[src/rtl/arith_pkg.sv]
// Shared constants for the serial arithmetic blocks.
//   DEFAULT_WIDTH : default operand/result width
//   IDLE/RUN/DONE : FSM state encoding shared by the serial units
package arith_pkg;

    localparam int DEFAULT_WIDTH = 8;

    localparam logic [1:0] IDLE = 2'd0;
    localparam logic [1:0] RUN  = 2'd1;
    localparam logic [1:0] DONE = 2'd2;

endpackage

[src/rtl/full_subtractor.sv]
// One-bit full subtractor: diff = a - b - bin (mod 2), with borrow-out.
//   a, b : operand bits
//   bin  : borrow-in
//   diff : difference bit
//   bout : borrow-out
module full_subtractor (
    input  logic a,
    input  logic b,
    input  logic bin,
    output logic diff,
    output logic bout
);

    assign diff = a ^ b ^ bin;
    assign bout = (~a & b) | (~(a ^ b) & bin);

endmodule

[src/rtl/serial_subtractor_8b.sv]
// Bit-serial subtractor computing a - b - bin, LSB first, one bit per clock.
//   clk, rst : clock and asynchronous active-high reset
//   start    : begin a subtraction (only accepted while ready=1)
//   a, b     : minuend / subtrahend, captured on the accepted start edge
//   bin      : borrow-in, captured on the accepted start edge
//   ready    : high in IDLE only
//   done     : one-cycle pulse when diff/bout/ovf hold a new result
//   diff     : registered difference modulo 2^WIDTH
//   bout     : registered final borrow-out
//   ovf      : registered signed overflow flag
module serial_subtractor_8b #(
    parameter int WIDTH = arith_pkg::DEFAULT_WIDTH
) (
    input  logic             clk,
    input  logic             rst,
    input  logic             start,
    input  logic [WIDTH-1:0] a,
    input  logic [WIDTH-1:0] b,
    input  logic             bin,
    output logic             ready,
    output logic             done,
    output logic [WIDTH-1:0] diff,
    output logic             bout,
    output logic             ovf
);

    import arith_pkg::*;

    localparam int CW = $clog2(WIDTH + 1);

    logic [1:0]       state_q, state_d;
    logic [WIDTH-1:0] a_sh_q, a_sh_d;
    logic [WIDTH-1:0] b_sh_q, b_sh_d;
    logic [WIDTH-1:0] res_q, res_d;
    logic             br_q, br_d;
    logic [CW-1:0]    cnt_q, cnt_d;
    logic [WIDTH-1:0] diff_q, diff_d;
    logic             bout_q, bout_d;
    logic             ovf_q, ovf_d;

    logic fs_diff;
    logic fs_bout;

    full_subtractor u_fs (
        .a    (a_sh_q[0]),
        .b    (b_sh_q[0]),
        .bin  (br_q),
        .diff (fs_diff),
        .bout (fs_bout)
    );

    always_comb begin
        state_d = state_q;
        a_sh_d  = a_sh_q;
        b_sh_d  = b_sh_q;
        res_d   = res_q;
        br_d    = br_q;
        cnt_d   = cnt_q;
        diff_d  = diff_q;
        bout_d  = bout_q;
        ovf_d   = ovf_q;
        case (state_q)
            IDLE: begin
                if (start) begin
                    a_sh_d  = a;
                    b_sh_d  = b;
                    br_d    = bin;
                    res_d   = '0;
                    cnt_d   = '0;
                    state_d = RUN;
                end
            end
            RUN: begin
                a_sh_d = a_sh_q >> 1;
                b_sh_d = b_sh_q >> 1;
                br_d   = fs_bout;
                // Result bits enter at the MSB so bit 0 lands at the LSB after WIDTH shifts.
                res_d  = {fs_diff, res_q[WIDTH-1:1]};
                cnt_d  = cnt_q + CW'(1);
                if (cnt_q == CW'(WIDTH - 1)) begin
                    state_d = DONE;
                    diff_d  = {fs_diff, res_q[WIDTH-1:1]};
                    bout_d  = fs_bout;
                    // br_q is the borrow into the MSB during this last step.
                    ovf_d   = br_q ^ fs_bout;
                end
            end
            DONE: begin
                state_d = IDLE;
            end
            default: begin
                state_d = IDLE;
            end
        endcase
    end

    always_ff @(posedge clk or posedge rst) begin
        if (rst) begin
            state_q <= IDLE;
            a_sh_q  <= '0;
            b_sh_q  <= '0;
            res_q   <= '0;
            br_q    <= 1'b0;
            cnt_q   <= '0;
            diff_q  <= '0;
            bout_q  <= 1'b0;
            ovf_q   <= 1'b0;
        end else begin
            state_q <= state_d;
            a_sh_q  <= a_sh_d;
            b_sh_q  <= b_sh_d;
            res_q   <= res_d;
            br_q    <= br_d;
            cnt_q   <= cnt_d;
            diff_q  <= diff_d;
            bout_q  <= bout_d;
            ovf_q   <= ovf_d;
        end
    end

    assign ready = (state_q == IDLE);
    assign done  = (state_q == DONE);
    assign diff  = diff_q;
    assign bout  = bout_q;
    assign ovf   = ovf_q;

endmodule

[config.mk]
export PLATFORM = ihp-sg13g2
export DESIGN_NAME = serial_subtractor_8b
export DESIGN_NICKNAME = d
export VERILOG_FILES = /design/src/rtl/arith_pkg.sv /design/src/rtl/full_subtractor.sv /design/src/rtl/serial_subtractor_8b.sv
export SDC_FILE = /design/constraint.sdc
export NUM_CORES = 1
export LEC_CHECK = 0
export BUFFER_PORTS_ARGS = -buffer_cell sg13g2_buf_2
export CORE_ASPECT_RATIO = 1.1
export CORE_MARGIN = 17
export CORE_UTILIZATION = 60
export DETAILED_ROUTE_END_ITERATION = 16
export GPL_ROUTABILITY_DRIVEN = 0
export PLACE_DENSITY_LB_ADDON = 0.25
export SKIP_CTS_REPAIR_TIMING = 1
export SLEW_MARGIN = 0
export SYNTH_ARGS = -nofsm -noshare
export SYNTH_HDL_FRONTEND = slang
export SYNTH_HIERARCHICAL = 1
export SYNTH_SLANG_ARGS = --single-unit
[constraint.sdc]
create_clock -name clk -period 2.61 [get_ports clk]
set_input_delay 0.3915 -clock clk [delete_from_list [all_inputs] [get_ports clk]]
set_output_delay 0.3915 -clock clk [all_outputs]
set_load 0.01 [all_outputs]
[ihp-sg13g2_excerpts/config.mk]
# Excerpt of ihp-sg13g2/config.mk
# The design's config.mk overrides what is set with ?=.
export DONT_USE_CELLS += \
sg13g2_lgcp_1 \
sg13g2_sighold \
sg13g2_slgcp_1 \
sg13g2_dfrbp_2
export IO_PLACER_V ?= Metal2
export IO_PLACER_H ?= Metal3
export MIN_ROUTING_LAYER    ?= Metal2
export MAX_ROUTING_LAYER    ?= Metal5
[ihp-sg13g2_excerpts/tech.lef]
# Excerpt of ihp-sg13g2/lef/sg13g2_tech.lef
LAYER Metal1
  TYPE ROUTING ;
  DIRECTION HORIZONTAL ;
  PITCH 0.42 ;
  WIDTH 0.16 ;
END Metal1
LAYER Metal2
  TYPE ROUTING ;
  DIRECTION VERTICAL ;
  PITCH 0.48 ;
  WIDTH 0.20 ;
END Metal2
LAYER Metal3
  TYPE ROUTING ;
  DIRECTION HORIZONTAL ;
  PITCH 0.42 ;
  WIDTH 0.20 ;
END Metal3
LAYER Metal4
  TYPE ROUTING ;
  DIRECTION VERTICAL ;
  PITCH 0.48 ;
  WIDTH 0.20 ;
END Metal4
LAYER Metal5
  TYPE ROUTING ;
  DIRECTION HORIZONTAL ;
  PITCH 0.42 ;
  WIDTH 0.20 ;
END Metal5
# Excerpt of ihp-sg13g2/lef/sg13g2_stdcell.lef
SITE CoreSite
  CLASS CORE ;
  SIZE 0.48 BY 3.78 ;
END CoreSite
[ihp-sg13g2_excerpts/setRC.tcl]
# Excerpt of ihp-sg13g2/setRC.tcl
# Resistance in kohm and capacitance in pF, per um of wire. Final timing uses extracted values instead.
set_layer_rc -layer Metal2 -resistance 2.53519E-03 -capacitance 1.69121E-04
set_layer_rc -layer Metal3 -resistance 1.54329E-03 -capacitance 1.82832E-04
set_layer_rc -layer Metal4 -resistance 6.31424E-04 -capacitance 1.66454E-04
set_layer_rc -layer Metal5 -resistance 6.84051E-04 -capacitance 8.57431E-05
set_wire_rc -signal -resistance 2.07259E-03 -capacitance 1.73072E-04
set_wire_rc -clock -resistance 2.48603E-03 -capacitance 1.44812E-04
[ihp-sg13g2_excerpts/cells.lib]
/* Excerpt of the cell library that the flow read, with its values unchanged. Cells: for some kinds
   of gate, the type with the most instances after synthesis of run 1. It also covers part of the
   worst setup path after synthesis of run 1. Some of that path's arcs have their delay table, in
   full. Of an arc's conditions, only those that set its delay on the path are kept. Everything else
   is left out. */
/* ihp-sg13g2/lib/sg13g2_stdcell_typ_1p20V_25C.lib */
library (sg13g2_stdcell_typ_1p20V_25C) {
  delay_model : table_lookup;
  capacitive_load_unit (1,pf);
  leakage_power_unit : "1pW";
  time_unit : "1ns";
  voltage_unit : "1V";
  input_threshold_pct_fall : 50;
  input_threshold_pct_rise : 50;
  nom_temperature : 25;
  nom_voltage : 1.2;
  output_threshold_pct_fall : 50;
  output_threshold_pct_rise : 50;
  slew_lower_threshold_pct_fall : 20;
  slew_lower_threshold_pct_rise : 20;
  slew_upper_threshold_pct_fall : 80;
  slew_upper_threshold_pct_rise : 80;
  operating_conditions (sg13g2_stdcell_typ_1p20V_25C) {
    process : 1;
    temperature : 25;
    voltage : 1.2;
  }
  lu_table_template (TIMING_DELAY_7x7ds1) {
    variable_1 : input_net_transition;
    variable_2 : total_output_net_capacitance;
  }
  cell (sg13g2_a21o_1) {
    area : 12.7008;
    cell_leakage_power : 158.296;
    pin (X) {
      direction : "output";
      function : "((A1*A2)+B1)";
      max_capacitance : 0.3;
    }
    pin (A1) {
      direction : "input";
      capacitance : 0.00271758;
    }
    pin (A2) {
      direction : "input";
      capacitance : 0.00280734;
    }
    pin (B1) {
      direction : "input";
      capacitance : 0.00263163;
    }
  }
  cell (sg13g2_and2_1) {
    area : 9.072;
    cell_leakage_power : 137.61;
    pin (X) {
      direction : "output";
      function : "(A*B)";
      max_capacitance : 0.3;
    }
    pin (A) {
      direction : "input";
      capacitance : 0.00254256;
    }
    pin (B) {
      direction : "input";
      capacitance : 0.00253612;
    }
  }
  cell (sg13g2_dfrbpq_1) {
    area : 48.9888;
    cell_leakage_power : 510.516;
    pin (Q) {
      direction : "output";
      function : "IQ";
      max_capacitance : 0.3;
    }
    pin (CLK) {
      direction : "input";
      capacitance : 0.00276968;
    }
    pin (D) {
      direction : "input";
      capacitance : 0.00141962;
    }
    pin (RESET_B) {
      direction : "input";
      capacitance : 0.00508666;
    }
    ff (IQ,IQN) {
      clear : "RESET_B'";
      clocked_on : "CLK";
      next_state : "D";
    }
  }
  cell (sg13g2_mux2_1) {
    area : 18.144;
    cell_leakage_power : 246.339;
    pin (X) {
      direction : "output";
      function : "(!S*A0)+(S*A1)";
      max_capacitance : 0.3;
      timing () {
        related_pin : "S";
        timing_sense : negative_unate;
        timing_type : combinational;
        when : "(A0 * !A1)";
        cell_fall (TIMING_DELAY_7x7ds1) {
          index_1 ("0.0186, 0.0966, 0.174, 0.3294, 0.6408, 1.263, 2.5074");
          index_2 ("0.001, 0.0234, 0.039, 0.0648, 0.108, 0.18, 0.3");
          values ( \
            "0.138607, 0.204684, 0.240811, 0.299048, 0.395457, 0.555442, 0.821987", \
            "0.171992, 0.237997, 0.274246, 0.332492, 0.428918, 0.58914, 0.855724", \
            "0.193266, 0.259153, 0.295551, 0.353757, 0.450214, 0.610351, 0.876965", \
            "0.223782, 0.289763, 0.326061, 0.384371, 0.480781, 0.640974, 0.90745", \
            "0.268417, 0.334422, 0.370815, 0.429111, 0.525507, 0.685743, 0.952196", \
            "0.330238, 0.396961, 0.433315, 0.491585, 0.588106, 0.748273, 1.01484", \
            "0.412935, 0.481315, 0.517845, 0.576458, 0.672935, 0.833431, 1.0999" \
          );
        }
      }
    }
    pin (A0) {
      direction : "input";
      capacitance : 0.00278055;
    }
    pin (A1) {
      direction : "input";
      capacitance : 0.00288461;
    }
    pin (S) {
      direction : "input";
      capacitance : 0.00505031;
    }
  }
  cell (sg13g2_nor2_2) {
    area : 10.8864;
    pin (Y) {
      direction : "output";
      function : "!(A+B)";
      max_capacitance : 0.3;
      timing () {
        related_pin : "B";
        timing_sense : negative_unate;
        timing_type : combinational;
        cell_rise (TIMING_DELAY_7x7ds1) {
          index_1 ("0.0186, 0.0966, 0.174, 0.3294, 0.6408, 1.263, 2.5074");
          index_2 ("0.001, 0.0234, 0.039, 0.0648, 0.108, 0.18, 0.3");
          values ( \
            "0.0310609, 0.0993172, 0.144975, 0.219761, 0.344584, 0.552478, 0.899323", \
            "0.0515849, 0.133242, 0.179925, 0.255235, 0.380412, 0.588677, 0.935714", \
            "0.062146, 0.161613, 0.212425, 0.289809, 0.415365, 0.623506, 0.970105", \
            "0.0767924, 0.204997, 0.266687, 0.354271, 0.486423, 0.696637, 1.04305", \
            "0.0960221, 0.26652, 0.346924, 0.456857, 0.612191, 0.839146, 1.19266", \
            "0.121341, 0.34647, 0.454533, 0.599503, 0.797765, 1.07213, 1.46405", \
            "0.153764, 0.45101, 0.594452, 0.790402, 1.05603, 1.41106, 1.90204" \
          );
        }
      }
    }
    pin (A) {
      direction : "input";
      capacitance : 0.00580332;
    }
    pin (B) {
      direction : "input";
      capacitance : 0.00560432;
    }
  }
  cell (sg13g2_o21ai_1) {
    area : 9.072;
    cell_leakage_power : 126.64;
    pin (Y) {
      direction : "output";
      function : "!((A1+A2)*B1)";
      max_capacitance : 0.3;
    }
    pin (A1) {
      direction : "input";
      capacitance : 0.00337155;
    }
    pin (A2) {
      direction : "input";
      capacitance : 0.0033406;
    }
    pin (B1) {
      direction : "input";
      capacitance : 0.00320963;
    }
  }
  cell (sg13g2_or2_1) {
    area : 9.072;
    pin (X) {
      direction : "output";
      function : "(A+B)";
      max_capacitance : 0.3;
      timing () {
        related_pin : "B";
        timing_sense : positive_unate;
        timing_type : combinational;
        cell_rise (TIMING_DELAY_7x7ds1) {
          index_1 ("0.0186, 0.0966, 0.174, 0.3294, 0.6408, 1.263, 2.5074");
          index_2 ("0.001, 0.0234, 0.039, 0.0648, 0.108, 0.18, 0.3");
          values ( \
            "0.0521907, 0.117816, 0.161141, 0.232647, 0.352077, 0.551049, 0.882594", \
            "0.0863646, 0.152687, 0.196159, 0.267878, 0.387377, 0.586647, 0.917926", \
            "0.107793, 0.174958, 0.218268, 0.289655, 0.40913, 0.608383, 0.940146", \
            "0.137422, 0.208057, 0.251153, 0.322367, 0.44155, 0.640166, 0.97187", \
            "0.17784, 0.256269, 0.299015, 0.369789, 0.488455, 0.687615, 1.01918", \
            "0.228646, 0.320902, 0.363674, 0.434384, 0.553135, 0.751489, 1.08225", \
            "0.29044, 0.405485, 0.452266, 0.524548, 0.644337, 0.84397, 1.17449" \
          );
        }
      }
    }
    pin (A) {
      direction : "input";
      capacitance : 0.00246875;
    }
    pin (B) {
      direction : "input";
      capacitance : 0.00229712;
    }
  }
}
After elaboration in Yosys (flattened, before gate mapping)
Index checks and enable logic that the tools add are counted.
W data, S select, Z words.

word-level totals
  RAM bits = 0
  register bits after elaboration = 41
  word-level logic and storage cells = 41
  bits in latches = 0
  bits in read-only memories = 0
  output and inout port bits = 12
  memories = 0

operators by class
  muxes and demuxes = 13
  div/mod/pow operators = 0
  add/subtract/negate cells = 1
  magnitude comparators = 0
  reduce and logical (&&, ||, !) cells = 5
  shift operators = 0
  equal/unequal tests = 5
  bitwise operators = 8
  $mul = 0

operator list
  cell                   count
  $pmux W8 S2            3
  $mux W8                3
  $pmux W4 S2            1
  $reduce_and A2 Y1      3
  $add A4 B1 Y4 const B  1
  $eq A4 B3 Y1 const B   1
  $mux W2                2
  $mux W4                1
  $ne A2 B2 Y1 const B   2
  $pmux W2 S2            1
  $xor A1 B1 Y1          3
  $and A1 B1 Y1          2
  $eq A2 B1 Y1 const B   1
  $eq A2 B2 Y1 const B   1
  $logic_not A2 Y1       1
  $not A1 Y1             2
  $pmux W1 S2            1
  $reduce_bool A2 Y1     1
  $mux W1                1
  $or A1 B1 Y1           1

Longest topological paths before layout
Gate-level depths: netlist of run 1.

  depth in word-level cells = 5
  depth in mapped cells = 6
  gate-level depth less buffers = 4

By module
Netlist of run 1, hierarchy kept.

by module, submodules not included
  module                instances  area each (sq um)  cells an instance
  serial_subtractor_8b  1          3,331.2            137
  full_subtractor       1          52.6               5

Least setup slack after synthesis of run 1
OpenSTA, ideal clock, no wires.

  path type = input to register
  start = in start
  end = reg br_q
  library setup time = 122 ps
  arrival = 884 ps
  data required time = 2,488 ps
  cell stages on the path = 5
  path slack = 1,604 ps
  path through = nor2_2 or2_1 buf_4 buf_8 mux2_1

between the ends
  longest elaborated chain between the ends = 2

RTL lines
  element                             RTL line                     text
  from (decl)                         serial_subtractor_8b.sv:16   input logic start,
  $ne A2 B2 Y1 (no source line)       n/a
  $reduce_and A2 Y1 (no source line)  n/a
  to (signal assigned)                serial_subtractor_8b.sv:113  br_q <= br_d;
  to (decl)                           serial_subtractor_8b.sv:35   logic br_q, br_d;

No other way between the ends.
A chain may end at the register's enable or synchronous reset.

Worst setup path after layout of run 1
  start = reg state_q[1]
  end = reg a_sh_q[5]

between the ends
  longest elaborated chain between the ends = 3
  elaborated cells between the ends (all ways) = 6
  those cells by class = 2 x eq/ne; 1 x mux; 3 x reduce/logical

RTL lines
  element                                                              RTL line                     text
  from (decl)                                                          serial_subtractor_8b.sv:31   logic [1:0] state_q, state_d;
  from (signal assigned)                                               serial_subtractor_8b.sv:109  state_q <= state_d;
  $eq A2 B1 Y1 or $logic_not A2 Y1 (tied branches)                     serial_subtractor_8b.sv:62   case (state_q)
  $reduce_bool A2 Y1 (no source line) or $ne A2 B2 Y1 (tied branches)  n/a
  $reduce_and A2 Y1 (no source line)                                   n/a
  to (signal assigned)                                                 serial_subtractor_8b.sv:110  a_sh_q <= a_sh_d;
  to (decl)                                                            serial_subtractor_8b.sv:32   logic [WIDTH-1:0] a_sh_q, a_sh_d;

Parallel ways exist; a longest one is shown, timed or not.

Cells and area after synthesis of run 1, for the excerpt's cell types
cells by type
  cell type                      count  area (sq um)
  mux2_1                         43     780.2
  dfrbpq_1                       40     1,959.6
  o21ai_1                        8      72.6
  a21o_1                         7      88.9
  and2_1                         7      63.5
  or2_1                          2      18.1
  nor2_2                         1      10.9
  types not in the excerpt (16)  34     390.0
  total                          142    3,383.8

Worst setup path after synthesis of run 1, arc by arc
OpenSTA, ideal clock, no wires.

launch
  path type = input to register
  arrival at the input port = 0.3915 ns

arc by arc
  cell type  pins    transitions   input transition (ns)  load capacitance (pF)  cell delay (ns)
  nor2_2     B to Y  fall to rise  0.0000                 0.0129                 0.0608
  or2_1      B to X  rise to rise  0.0711                 0.0039                 0.0836
  buf_4      A to X  rise to rise  0.0281                 0.0378                 0.1061
  buf_8      A to X  rise to rise  0.0543                 0.0510                 0.0929
  mux2_1     S to X  rise to fall  0.0399                 0.0014                 0.1490

at the end point
  arrival = 0.8839 ns
  data required time = 2.4880 ns
  path slack = 1.6041 ns

==> reports/qor.yml, run 1 <==
status: "complete, no violations"
fin_tns_setup_ps: 0
critPathMaxFanout: 8
fin_worst_skew_ps: 3.679
critPathRequiredTime_ps: 2720
synth-seq-area-share_pct: 57.91
drt_wl_total_um: 4830
detailroute.wirelength.metal4_um: 60
drt_iter0_drc: 24
cp.arrival_ps: 1390
ys_top_cells_by_area: "sg13g2_dfrbpq_1 (58%), sg13g2_mux2_1 (23%), sg13g2_buf_8 (2.8%), sg13g2_a21o_1 (2.6%), sg13g2_o21ai_1 (2.1%)"
port-buffer-count: 31
grt_start_max_net_pins: 9
wire_length_of_the_first_global_routing_pass_um: 8092
layout-area-overhead-vs-synth_pct: 10.88
firstDrtPassIters: 4
max-vdd-ir-drop_v: 0.002894
dp.final_hpwl_um: 3673
synth.net_count: 162
first_global_vias: 1274
timing.max_cap.violations: 0
grt_setup_unrepaired: "no"
finalHoldViolations: 0
crit_path_start_kind: "flop"
die-width_um: 105.6
slew_headroom_pct: 87.49
max_clock_freq_mhz: 777.1
post_drt_wl_per_cell_um: 25.69
final_nets: 210
floorplan.initialDensity_pct: 63.01
n_tap_cell: 0
worst_skew_pair.late_latency_ps: 220
hold_worst_slack_ps: 317.8
post-synth-top-area-fraction_pct: 57.91
fanout_violations: 0
cts-buffers-inserted: 9
timing_worst_slew_pin_value_ps: 313.7
worst-setup-path-type: "reg2reg"
netlist_instances: 142
clk_pin_slew_ps: 40
synthesized_cell_area_um2: 3384
rr_worst_depth: 5
ys_seq_elements: 40
syn_area_per_cell_um2: 23.83
antenna_violating_nets_post_route: 0
slew_violations: 0
route.detailed.drc: 0
hold_path_class: "reg2reg"
floorplan.rows: 20
number_of_warning_messages_in_the_yosys_log: 4
final_area_um2: 3752
synth_cell_type_count: 23
post_layout_total_power_mw: 2.197
antenna-diode-count: 0
groute.usage.overall_pct: 6.424
cts.htree.levels: 3
fill_cells: 237
fin_crit_ps: 1287
worstHoldPathCells: 2
detail_route.wirelength.metal2_um: 2660
cts_root_buffer: "sg13g2_buf_4"
clock_tree_from_tritoncts: "built"
placeableCoreArea_um2: 5371
power_density_nw_per_um2: 585.6
antenna_violations_before_repair: 0
reg2reg_setup_slack_ps: 1320
grt_overflow: 0
power.leakage_nw: 126.8
worst_setup_path_end_kind: "flop"
max-clock-path-buffers: 2
ioPinCount: 32
dr_total_vias: 1116
setup-violations-final: 0
dpl_cell_area_um2: 3622
wl_metal3_um: 2110
die_h_um: 112.8
synth_area_leader: "sg13g2_dfrbpq_1"
vias_per_cell: 5.936
fp.dieArea_um2: 11910
final_worst_path_period_share_pct: 49.30
drive_gt1_share_pct: 22.87
clock_sink_count: 40
fin_util_pct: 69.86
==> state kept, by name (all words and copies together) (netlist names) <==
register,flops
a_sh_q,8
b_sh_q,8
res_q,7
ovf,1
cnt_q,4
br_q,1
state_q,2
bout,1
diff,8
==> cells by family (layout without fill, tap and decap cells) <==
| family | count (synthesis) | count (layout) | share of synthesized area, % |
|---|---|---|---|
| muxes | 43 | 43 | 23.06 |
| and+or+nand+nor | 27 | 27 | 7.400 |
| buffers and inverters | 12 | 58 | 4.933 |
| DFF | 40 | 40 | 57.91 |
| xor gates and xnor gates | 3 | 3 | 1.287 |
| AOI/OAI and AO/OA | 17 | 17 | 5.413 |
==> power breakdown <==
group | switching [mW] | internal [mW]
Combinational | 0.241 | 0.396
Clock | 0.127 | 0.126
Sequential | 0.110 | 1.20
Total | 0.477 | 1.72
==> layer usage <==
metal | global-route usage (%) | share of wire (%) | vias up
Metal5 | 0 | 0 | -
Metal4 | 0 | 1.2 | 0
Metal3 | 9.867 | 44 | 12
Metal2 | 16.65 | 55 | 490
Metal1 | - | - | 614
==> placed cells by master, fill, tap and decap left out, drive strengths merged <==
master / synthesis / final
a21o: 7 / 7
nand3b: 1 / 1
buf: 8 / 54
and2: 7 / 7
nand2b: 2 / 2
nor3: 2 / 2
a22oi: 2 / 2
nand3: 2 / 2
xnor2: 2 / 2
o21ai: 8 / 8
or2: 2 / 2
mux2: 43 / 43
inv: 4 / 4
nor2b: 3 / 3
xor2: 1 / 1
dfrbpq: 40 / 40
nor2: 4 / 4
nand2: 4 / 4
==> critical path: stages (launching register included) <==
cell,delay (ps)
sg13g2_dfrbpq_1,250
sg13g2_nand2b_2,130
sg13g2_buf_1,200
sg13g2_buf_1,260
sg13g2_mux2_1,210
sg13g2_mux2_1,110
==> per-stage QoR <==
| step | setup slack (ps) | std cells |
|---|---|---|
| global route | 1227 | 188 |
| finish | 1323 | 188 |
| CTS | 1323 | 188 |
| floorplan | 1314 | 142 |
| global placement | 1336 | 179 |
| detailed placement | 1290 | 179 |
==> Yosys cell counts, drive strengths merged <==
cell / number
and2: 7
a22oi: 2
nand3: 2
xor2: 1
buf: 8
or2: 2
a21o: 7
dfrbpq: 40
o21ai: 8
nand2b: 2
nand3b: 1
nor2b: 3
nor2: 4
nand2: 4
xnor2: 2
mux2: 43
inv: 4
nor3: 2
==> layout make-up <==
type / count / area [µm²] / area share (%)
Timing Repair Buffer: 45 / 382.8 / 10.20
Inverter: 4 / 21.77 / 0.5803
Clock buffer: 9 / 130.6 / 3.482
Multi-Input combinational cell: 90 / 1257 / 33.51
Sequential cell: 40 / 1960 / 52.22
==> worst paths after layout <==
kind                            startpoint        end
worst max-delay path            state_q[1]  a_sh_q[5]
worst min-delay path             b_sh_q[7]  b_sh_q[7]
worst max register to register  state_q[1]  a_sh_q[5]
worst min register to register   b_sh_q[7]  b_sh_q[7]
max in group asynchronous              rst   res_q[4]
min in group asynchronous              rst        ovf
(Power assumes the default switching activity.)
==> run 2: changes to the inputs <==
--- a/config.mk
+++ b/config.mk
@@ -5,10 +5,11 @@
 export SDC_FILE = /design/constraint.sdc
 export NUM_CORES = 1
 export LEC_CHECK = 0
+export ABC_AREA = 1
 export BUFFER_PORTS_ARGS = -buffer_cell sg13g2_buf_2
 export CORE_ASPECT_RATIO = 1.1
 export CORE_MARGIN = 17
-export CORE_UTILIZATION = 60
+export CORE_UTILIZATION = 50
 export DETAILED_ROUTE_END_ITERATION = 16
 export GPL_ROUTABILITY_DRIVEN = 0
 export PLACE_DENSITY_LB_ADDON = 0.25
==> constraint.sdc (replaced) <==
create_clock -name clk -period 1.1 [get_ports clk]
set_input_delay 0.165 -clock clk [delete_from_list [all_inputs] [get_ports clk]]
set_output_delay 0.165 -clock clk [all_outputs]
set_load 0.01 [all_outputs]
==> reports/qor.yml, run 2 <==
fanout_violations: 0  # unchanged
timing.critical_path.slowest_cell_delay_ps: 220  # -40 ps
clk_pin_slew_ps: 40  # about the same
worst_skew_pair.late_latency_ps: 220  # about the same
drt_wl_total_um: 5468  # +13%
slew_violations: 0  # unchanged
synthFlopType: "sg13g2_dfrbpq_1"
grt_start_max_net_pins: 9  # unchanged
timing.critical_path.slowest_stage_cell: "sg13g2_dfrbpq_1"
clock_tree_from_tritoncts: "built"
drt_iter0_drc: 61  # +150%
wl_metal3_um: 2520  # +19%
stdcell_count: 287  # +53%
ioPinCount: 32  # unchanged
mostFrequentLayoutCell: "sg13g2_nand2_1"
timing_worst_slew_pin_value_ps: 174.8  # -138.9 ps
crit_path_start_kind: "flop"
port-buffer-count: 31  # unchanged
ys_seq_elements: 40  # unchanged
power.leakage_nw: 176.2  # +39%
worst_slack_ps: 130.5  # -1193 ps
cts.htree.levels: 3  # unchanged
synthesized_cell_area_um2: 3473  # +2.6%
timing.critical_path.cells: "nand2_1 > nor3_2 > buf_1 > buf_8 > nand3_1 > nand2_1"
detailroute.wirelength.metal4_um: 49  # -18%
synth.net_count: 253  # +56%
multi_input_comb_area_um2: 1230  # -2.2%
path_delay_family: "simple AND/OR/NAND/NOR gates"
synth_area_leader: "sg13g2_dfrbpq_1"
detail_route.wirelength.metal2_um: 2899  # +9.0%
grt_overflow: 0  # unchanged
dr_total_vias: 1525  # +37%
floorplan.initialDensity_pct: 53.05  # -10 points
placement.setup.worst_slack_ps: 153.0  # -1137 ps
synth_cell_type_count: 16  # -30%
placeableCoreArea_um2: 6546  # +22%
cts_root_buffer: "sg13g2_buf_4"
worst_setup_path_end_kind: "flop"
die_h_um: 121.4  # +7.7%
fin_crit_ps: 969.5  # -317.3 ps
cell_with_the_most_instances_after_synthesis: "sg13g2_nand2_1"
finalHoldViolations: 0  # unchanged
antenna_violating_nets_post_route: 0  # unchanged
timing.max_cap.violations: 0  # unchanged
timing.critical_path.mode_cell: "sg13g2_nand2_1"
post_drt_wl_per_cell_um: 19.05  # -26%
post-synth-top-area-fraction_pct: 56.43  # -1.5 points
dpl.cell_count: 278  # +55%
route.detailed.drc: 0  # unchanged
wire_length_of_the_first_global_routing_pass_um: 9172  # +13%
max-vdd-ir-drop_v: 0.01323  # +360%
hold_path_class: "in2reg"
cts-buffers-inserted: 9  # unchanged
status: "complete, no violations"
power_density_nw_per_um2: 1285  # +120%
fin_worst_skew_ps: 6.868  # +3.189 ps
ys_top_cells_by_area: "sg13g2_dfrbpq_1 (56%), sg13g2_nand2_1 (20%), sg13g2_o21ai_1 (7.1%), sg13g2_inv_1 (4.1%), sg13g2_nand3_1 (3.9%)"
antenna-diode-count: 0  # unchanged
drive_gt1_share_pct: 20.91  # -2.0 points
cp.arrival_ps: 1070  # -320 ps
critPathRequiredTime_ps: 1200  # -1520 ps
most-common-layout-cells: "sg13g2_nand2_1 (98), sg13g2_dfrbpq_1 (40), sg13g2_buf_2 (35), sg13g2_o21ai_1 (27), sg13g2_inv_1 (26)"
floorplan.rows: 22  # +10%
groute.usage.overall_pct: 6.204  # -0.22 points
area_taken_by_flip_flops_and_latches_um2: 1960  # unchanged
clock_sink_count: 40  # unchanged
regToRegStartpoint: "cnt_q[0]"
antenna_violations_before_repair: 0  # unchanged
crit_path_start: "cnt_q[0]"
max-clock-path-buffers: 2  # unchanged
dp.final_hpwl_um: 4250  # +16%
firstDrtPassIters: 4  # unchanged
fill_cells: 362  # +53%
first_global_vias: 1637  # +28%
timing.hold.worst.start: "a[7]"
max_clock_freq_mhz: 1031  # +33%
critPathMaxFanout: 8  # unchanged
grt_setup_unrepaired: "no"
post_layout_total_power_mw: 5.193  # +140%
synth_common_cells: "sg13g2_nand2_1 (98), sg13g2_dfrbpq_1 (40), sg13g2_o21ai_1 (27)"
fin_util_pct: 61.75  # -8.1 points
layout-area-overhead-vs-synth_pct: 16.41
number_of_warning_messages_in_the_yosys_log: 4  # unchanged
die-width_um: 113.5  # +7.4%
final_worst_path_period_share_pct: 88.13  # +39 points
netlist_instances: 233  # +64%
final_nets: 309  # +47%
synth-seq-area-share_pct: 56.43  # -1.5 points
worst-setup-path-type: "reg2reg"
slew_headroom_pct: 93.03  # +5.5 points
syn_area_per_cell_um2: 14.90  # -37%
fin_tns_setup_ps: 0  # unchanged
fp.dieArea_um2: 13770  # +16%
crit_path_buf_inv_count: 2  # unchanged
setup-violations-final: 0  # unchanged
n_tap_cell: 0  # unchanged
vias_per_cell: 5.314  # -10%
==> run 2: power by group <==
part	internal, mW	total (mW)	switching [mW]
sequential	2.85	3.09	0.237
clock	0.300	0.609	0.309
combinational	0.622	1.50	0.876
total	3.77	5.19	1.42
==> run 2: metrics by stage <==
stage,cell area (µm²),hold slack [ps]
6_report,4042,115.7
5_1_grt,4042,94.91
4_1_cts,4042,109.0
3_5_place_dp,3912,276.9
3_3_place_gp,3912,273.9
2_1_floorplan,3473,264.4
==> run 2: final timing paths <==
kind | to | slack [ps] | cells after the start
min in group asynchronous | a_sh_q[4] | 270 | 2
worst max-delay path | bout | 130 | 6
worst min register to register | diff[4] | 290 | 2
worst max register to register | bout | 130 | 6
worst min-delay path | a_sh_q[7] | 120 | 3
max in group asynchronous | ovf | 590 | 4
==> run 2: layout make-up <==
cell class / instances / share of cell area, %
flip-flops and latches: 40 / 48.47
repair buffers: 54 / 13.29
multi-input cells: 153 / 30.43
clock buffers: 9 / 3.232
inverters: 31 / 4.578
==> run 2: cells by family (layout without fill, tap and decap cells) <==
| logic type | Yosys count | count (layout) | share of synthesized area (%) |
|---|---|---|---|
| AOI/OAI and AO/OA | 30 | 30 | 7.994 |
| xor gates and xnor gates | 1 | 1 | 0.4180 |
| buffers and inverters | 40 | 94 | 8.150 |
| DFF | 40 | 40 | 56.43 |
| and+or+nand+nor | 122 | 122 | 27.01 |
==> run 2: metal layers <==
metal	up-vias	part of all wire [%]	track usage [%]
Metal1	858	-	-
Metal2	655	53	14.72
Metal3	12	46	10.55
Metal4	0	0.90	0
Metal5	-	0	0
==> run 2: worst min-delay path, stage by stage <==
cell	delay [ps]
sg13g2_buf_2	60
sg13g2_nand3_1	40
sg13g2_o21ai_1	40
==> run 3: changes to the inputs <==
--- a/config.mk
+++ b/config.mk
@@ -17,5 +17,4 @@
 export SLEW_MARGIN = 0
 export SYNTH_ARGS = -nofsm -noshare
 export SYNTH_HDL_FRONTEND = slang
-export SYNTH_HIERARCHICAL = 1
 export SYNTH_SLANG_ARGS = --single-unit
==> reports/qor.yml, run 3 <==
status: "complete, no violations"
max_clock_freq_mhz: 1050  # +1.8%
timing.critical_path.slowest_stage_cell: "sg13g2_dfrbpq_1"
die-width_um: 113.5  # about the same
antenna_violations_before_repair: 0  # unchanged
power.leakage_nw: 187.1  # +6.2%
cts.htree.levels: 3  # unchanged
fin_worst_skew_ps: 3.714  # -3.153 ps
max-clock-path-buffers: 2  # unchanged
ys_top_cells_by_area: "sg13g2_dfrbpq_1 (56%), sg13g2_nand2_1 (13%), sg13g2_nand2_2 (9.7%), sg13g2_o21ai_1 (4.4%), sg13g2_nand3_1 (3.7%)"
synth-seq-area-share_pct: 56.40  # about the same
n_tap_cell: 0  # unchanged
antenna-diode-count: 0  # unchanged
route.detailed.drc: 0  # unchanged
synthesized_cell_area_um2: 3475  # about the same
pwr-share-comb_pct: 26.8  # -2.0 points
cts_root_buffer: "sg13g2_buf_4"
antenna_violating_nets_post_route: 0  # unchanged
dp.final_hpwl_um: 4082  # -3.9%
final_worst_path_period_share_pct: 86.56  # -1.6 points
dpl.cell_count: 251  # -9.7%
grt_start_max_net_pins: 9  # unchanged
slew_headroom_pct: 91.00  # -2.0 points
die_h_um: 121.4  # about the same
max-vdd-ir-drop_v: 0.01228  # -7.2%
port-buffer-count: 31  # unchanged
fin_crit_ps: 952.2  # -17.31 ps
post-synth-top-area-fraction_pct: 56.40  # about the same
groute.usage.overall_pct: 5.679  # -0.52 points
cell_with_the_most_instances_after_synthesis: "sg13g2_nand2_1"
vias_per_cell: 5.292  # -0.40%
timing_worst_slew_pin_value_ps: 225.8  # +50.97 ps
power_switching_share_pct: 26.55  # -0.84 points
clkPwrFrac_pct: 12.0  # +0.3 points
synth_cell_type_count: 18  # +2
ioPinCount: 32  # unchanged
drt_iter0_drc: 47  # -23%
synthFlopType: "sg13g2_dfrbpq_1"
firstDrtPassIters: 4  # unchanged
timing.hold.worst.start: "a[7]"
setup-violations-final: 0  # unchanged
synth_common_cells: "sg13g2_nand2_1 (62), sg13g2_dfrbpq_1 (40), sg13g2_nand2_2 (31)"
finalHoldViolations: 0  # unchanged
clock_tree_from_tritoncts: "built"
slew_violations: 0  # unchanged
number_of_warning_messages_in_the_yosys_log: 1  # -3
worst_setup_path_end_kind: "flop"
hold_path_class: "in2reg"
timing.critical_path.cells: "inv_2 > nor2_2 > buf_2 > buf_1 > nand2_1 > nand3_1"
critPathMaxFanout: 8  # unchanged
stdcell_count: 260  # -9.4%
fp.dieArea_um2: 13780  # about the same
placeableCoreArea_um2: 6586  # +0.61%
dr_total_vias: 1376  # -9.8%
clk_pin_slew_ps: 40  # about the same
crit_path_start: "state_q[0]"
floorplan.initialDensity_pct: 52.75  # -0.29 points
synth_area_leader: "sg13g2_dfrbpq_1"
crit_path_start_kind: "flop"
internal_cell_power_mw: 3.682  # -2.4%
drive_gt1_share_pct: 33.08  # +12 points
fanout_violations: 0  # unchanged
grt_setup_unrepaired: "no"
wire_length_of_the_first_global_routing_pass_um: 8366  # -8.8%
layout-area-overhead-vs-synth_pct: 12.17
critPathRequiredTime_ps: 1200  # about the same
floorplan.rows: 22  # unchanged
post_drt_wl_per_cell_um: 20.03  # +5.2%
syn_area_per_cell_um2: 16.62  # +12%
cp.arrival_ps: 1060  # about the same
power_density_nw_per_um2: 1286  # +0.12%
seqPwrFrac_pct: 61.2  # +1.8 points
power.net_switching_mw: 1.331  # -6.4%
first_global_vias: 1473  # -10%
most-common-layout-cells: "sg13g2_nand2_1 (62), sg13g2_dfrbpq_1 (40), sg13g2_buf_2 (36), sg13g2_nand2_2 (31), sg13g2_o21ai_1 (17)"
netlist_instances: 209  # -10%
final_nets: 282  # -8.7%
worst_skew_pair.late_latency_ps: 230  # about the same
drt_wl_total_um: 5209  # -4.7%
clock_sink_count: 40  # unchanged
regToRegStartpoint: "state_q[0]"
timing.max_cap.violations: 0  # unchanged
fin_tns_setup_ps: 0  # unchanged
worst-setup-path-type: "reg2reg"
grt_overflow: 0  # unchanged
path_delay_family: "buffers and inverters"
cts-buffers-inserted: 9  # unchanged
ys_seq_elements: 40  # unchanged
synth.net_count: 229  # -9.5%
mostFrequentLayoutCell: "sg13g2_nand2_1"
timing.critical_path.slowest_cell_delay_ps: 230  # about the same
crit_path_buf_inv_count: 3  # +1
post_layout_total_power_mw: 5.013  # -3.5%
[run 3: changes by cell type after synthesis, sizes merged, moves of 2 or more]
cell / before / now
o21ai: 27 / 17
a21oi: 3 / 5
nand2: 102 / 93
nor2: 3 / 10
inv: 31 / 16
[run 3: cells by family (layout without fill, tap and decap cells)]
family | Yosys count | in the layout | share of synthesized area (%)
simple gates | 121 | 121 | 30.18
flops | 40 | 40 | 56.40
buf+inv | 25 | 76 | 7.258
compound gates | 22 | 22 | 5.744
xor+xnor | 1 | 1 | 0.4178
[run 3: power groups by stage]
| stage | sequential (mW) | combinational (mW) | clock, mW |
|---|---|---|---|
| after floorplan | 3.07 | 1.08 | 0 |
| after global placement | 3.08 | 1.34 | 0 |
| after detailed placement | 3.09 | 1.37 | 0 |
| after CTS | 3.07 | 1.37 | 0.621 |
| after global routing | 3.12 | 1.54 | 0.681 |
| final | 3.07 | 1.34 | 0.603 |
[run 3: layout make-up]
cell class,instances,area [µm²]
Fill cell,369,2689
Clock buffer,9,130.6
Timing Repair Buffer,51,451.8
Multi-Input combinational cell,144,1263
Inverter,16,92.53
Sequential cell,40,1960
[run 3: metal layers]
| metal | vias to the layer above | wire length [µm] | track usage [%] |
|---|---|---|---|
| Metal5 | - | 0 | 0 |
| Metal4 | 0 | 103 | 0 |
| Metal3 | 16 | 2292 | 9.205 |
| Metal2 | 576 | 2813 | 14.08 |
| Metal1 | 784 | - | - |
[run 3: tightest hold or removal path: stages]
cell            delay [ps]
sg13g2_buf_2            60
sg13g2_nand2_1          40
sg13g2_o21ai_1          40
[run 3: through the flow]
stage	setup WS, ps	cell area [µm²]	utilization (%)	hold WS, ps
2_1_floorplan	30.65	3475	-	264.4
3_3_place_gp	174.3	3767	57.19	276.2
3_5_place_dp	152.2	3767	57.19	281.8
4_1_cts	137.1	3897	59.17	97.96
5_1_grt	44.38	3897	59.17	85.34
6_report	147.8	3897	59.17	103.6
[run 3: final timing paths]
kind	cells after the start	slack (ps)	to
setup / recovery	6	150	b_sh_q[3]
hold / removal	3	100	a_sh_q[7]
setup reg to reg	6	150	b_sh_q[3]
hold reg to reg	2	290	diff[6]
max in group asynchronous	4	540	diff[3]
min in group asynchronous	2	220	b_sh_q[4]
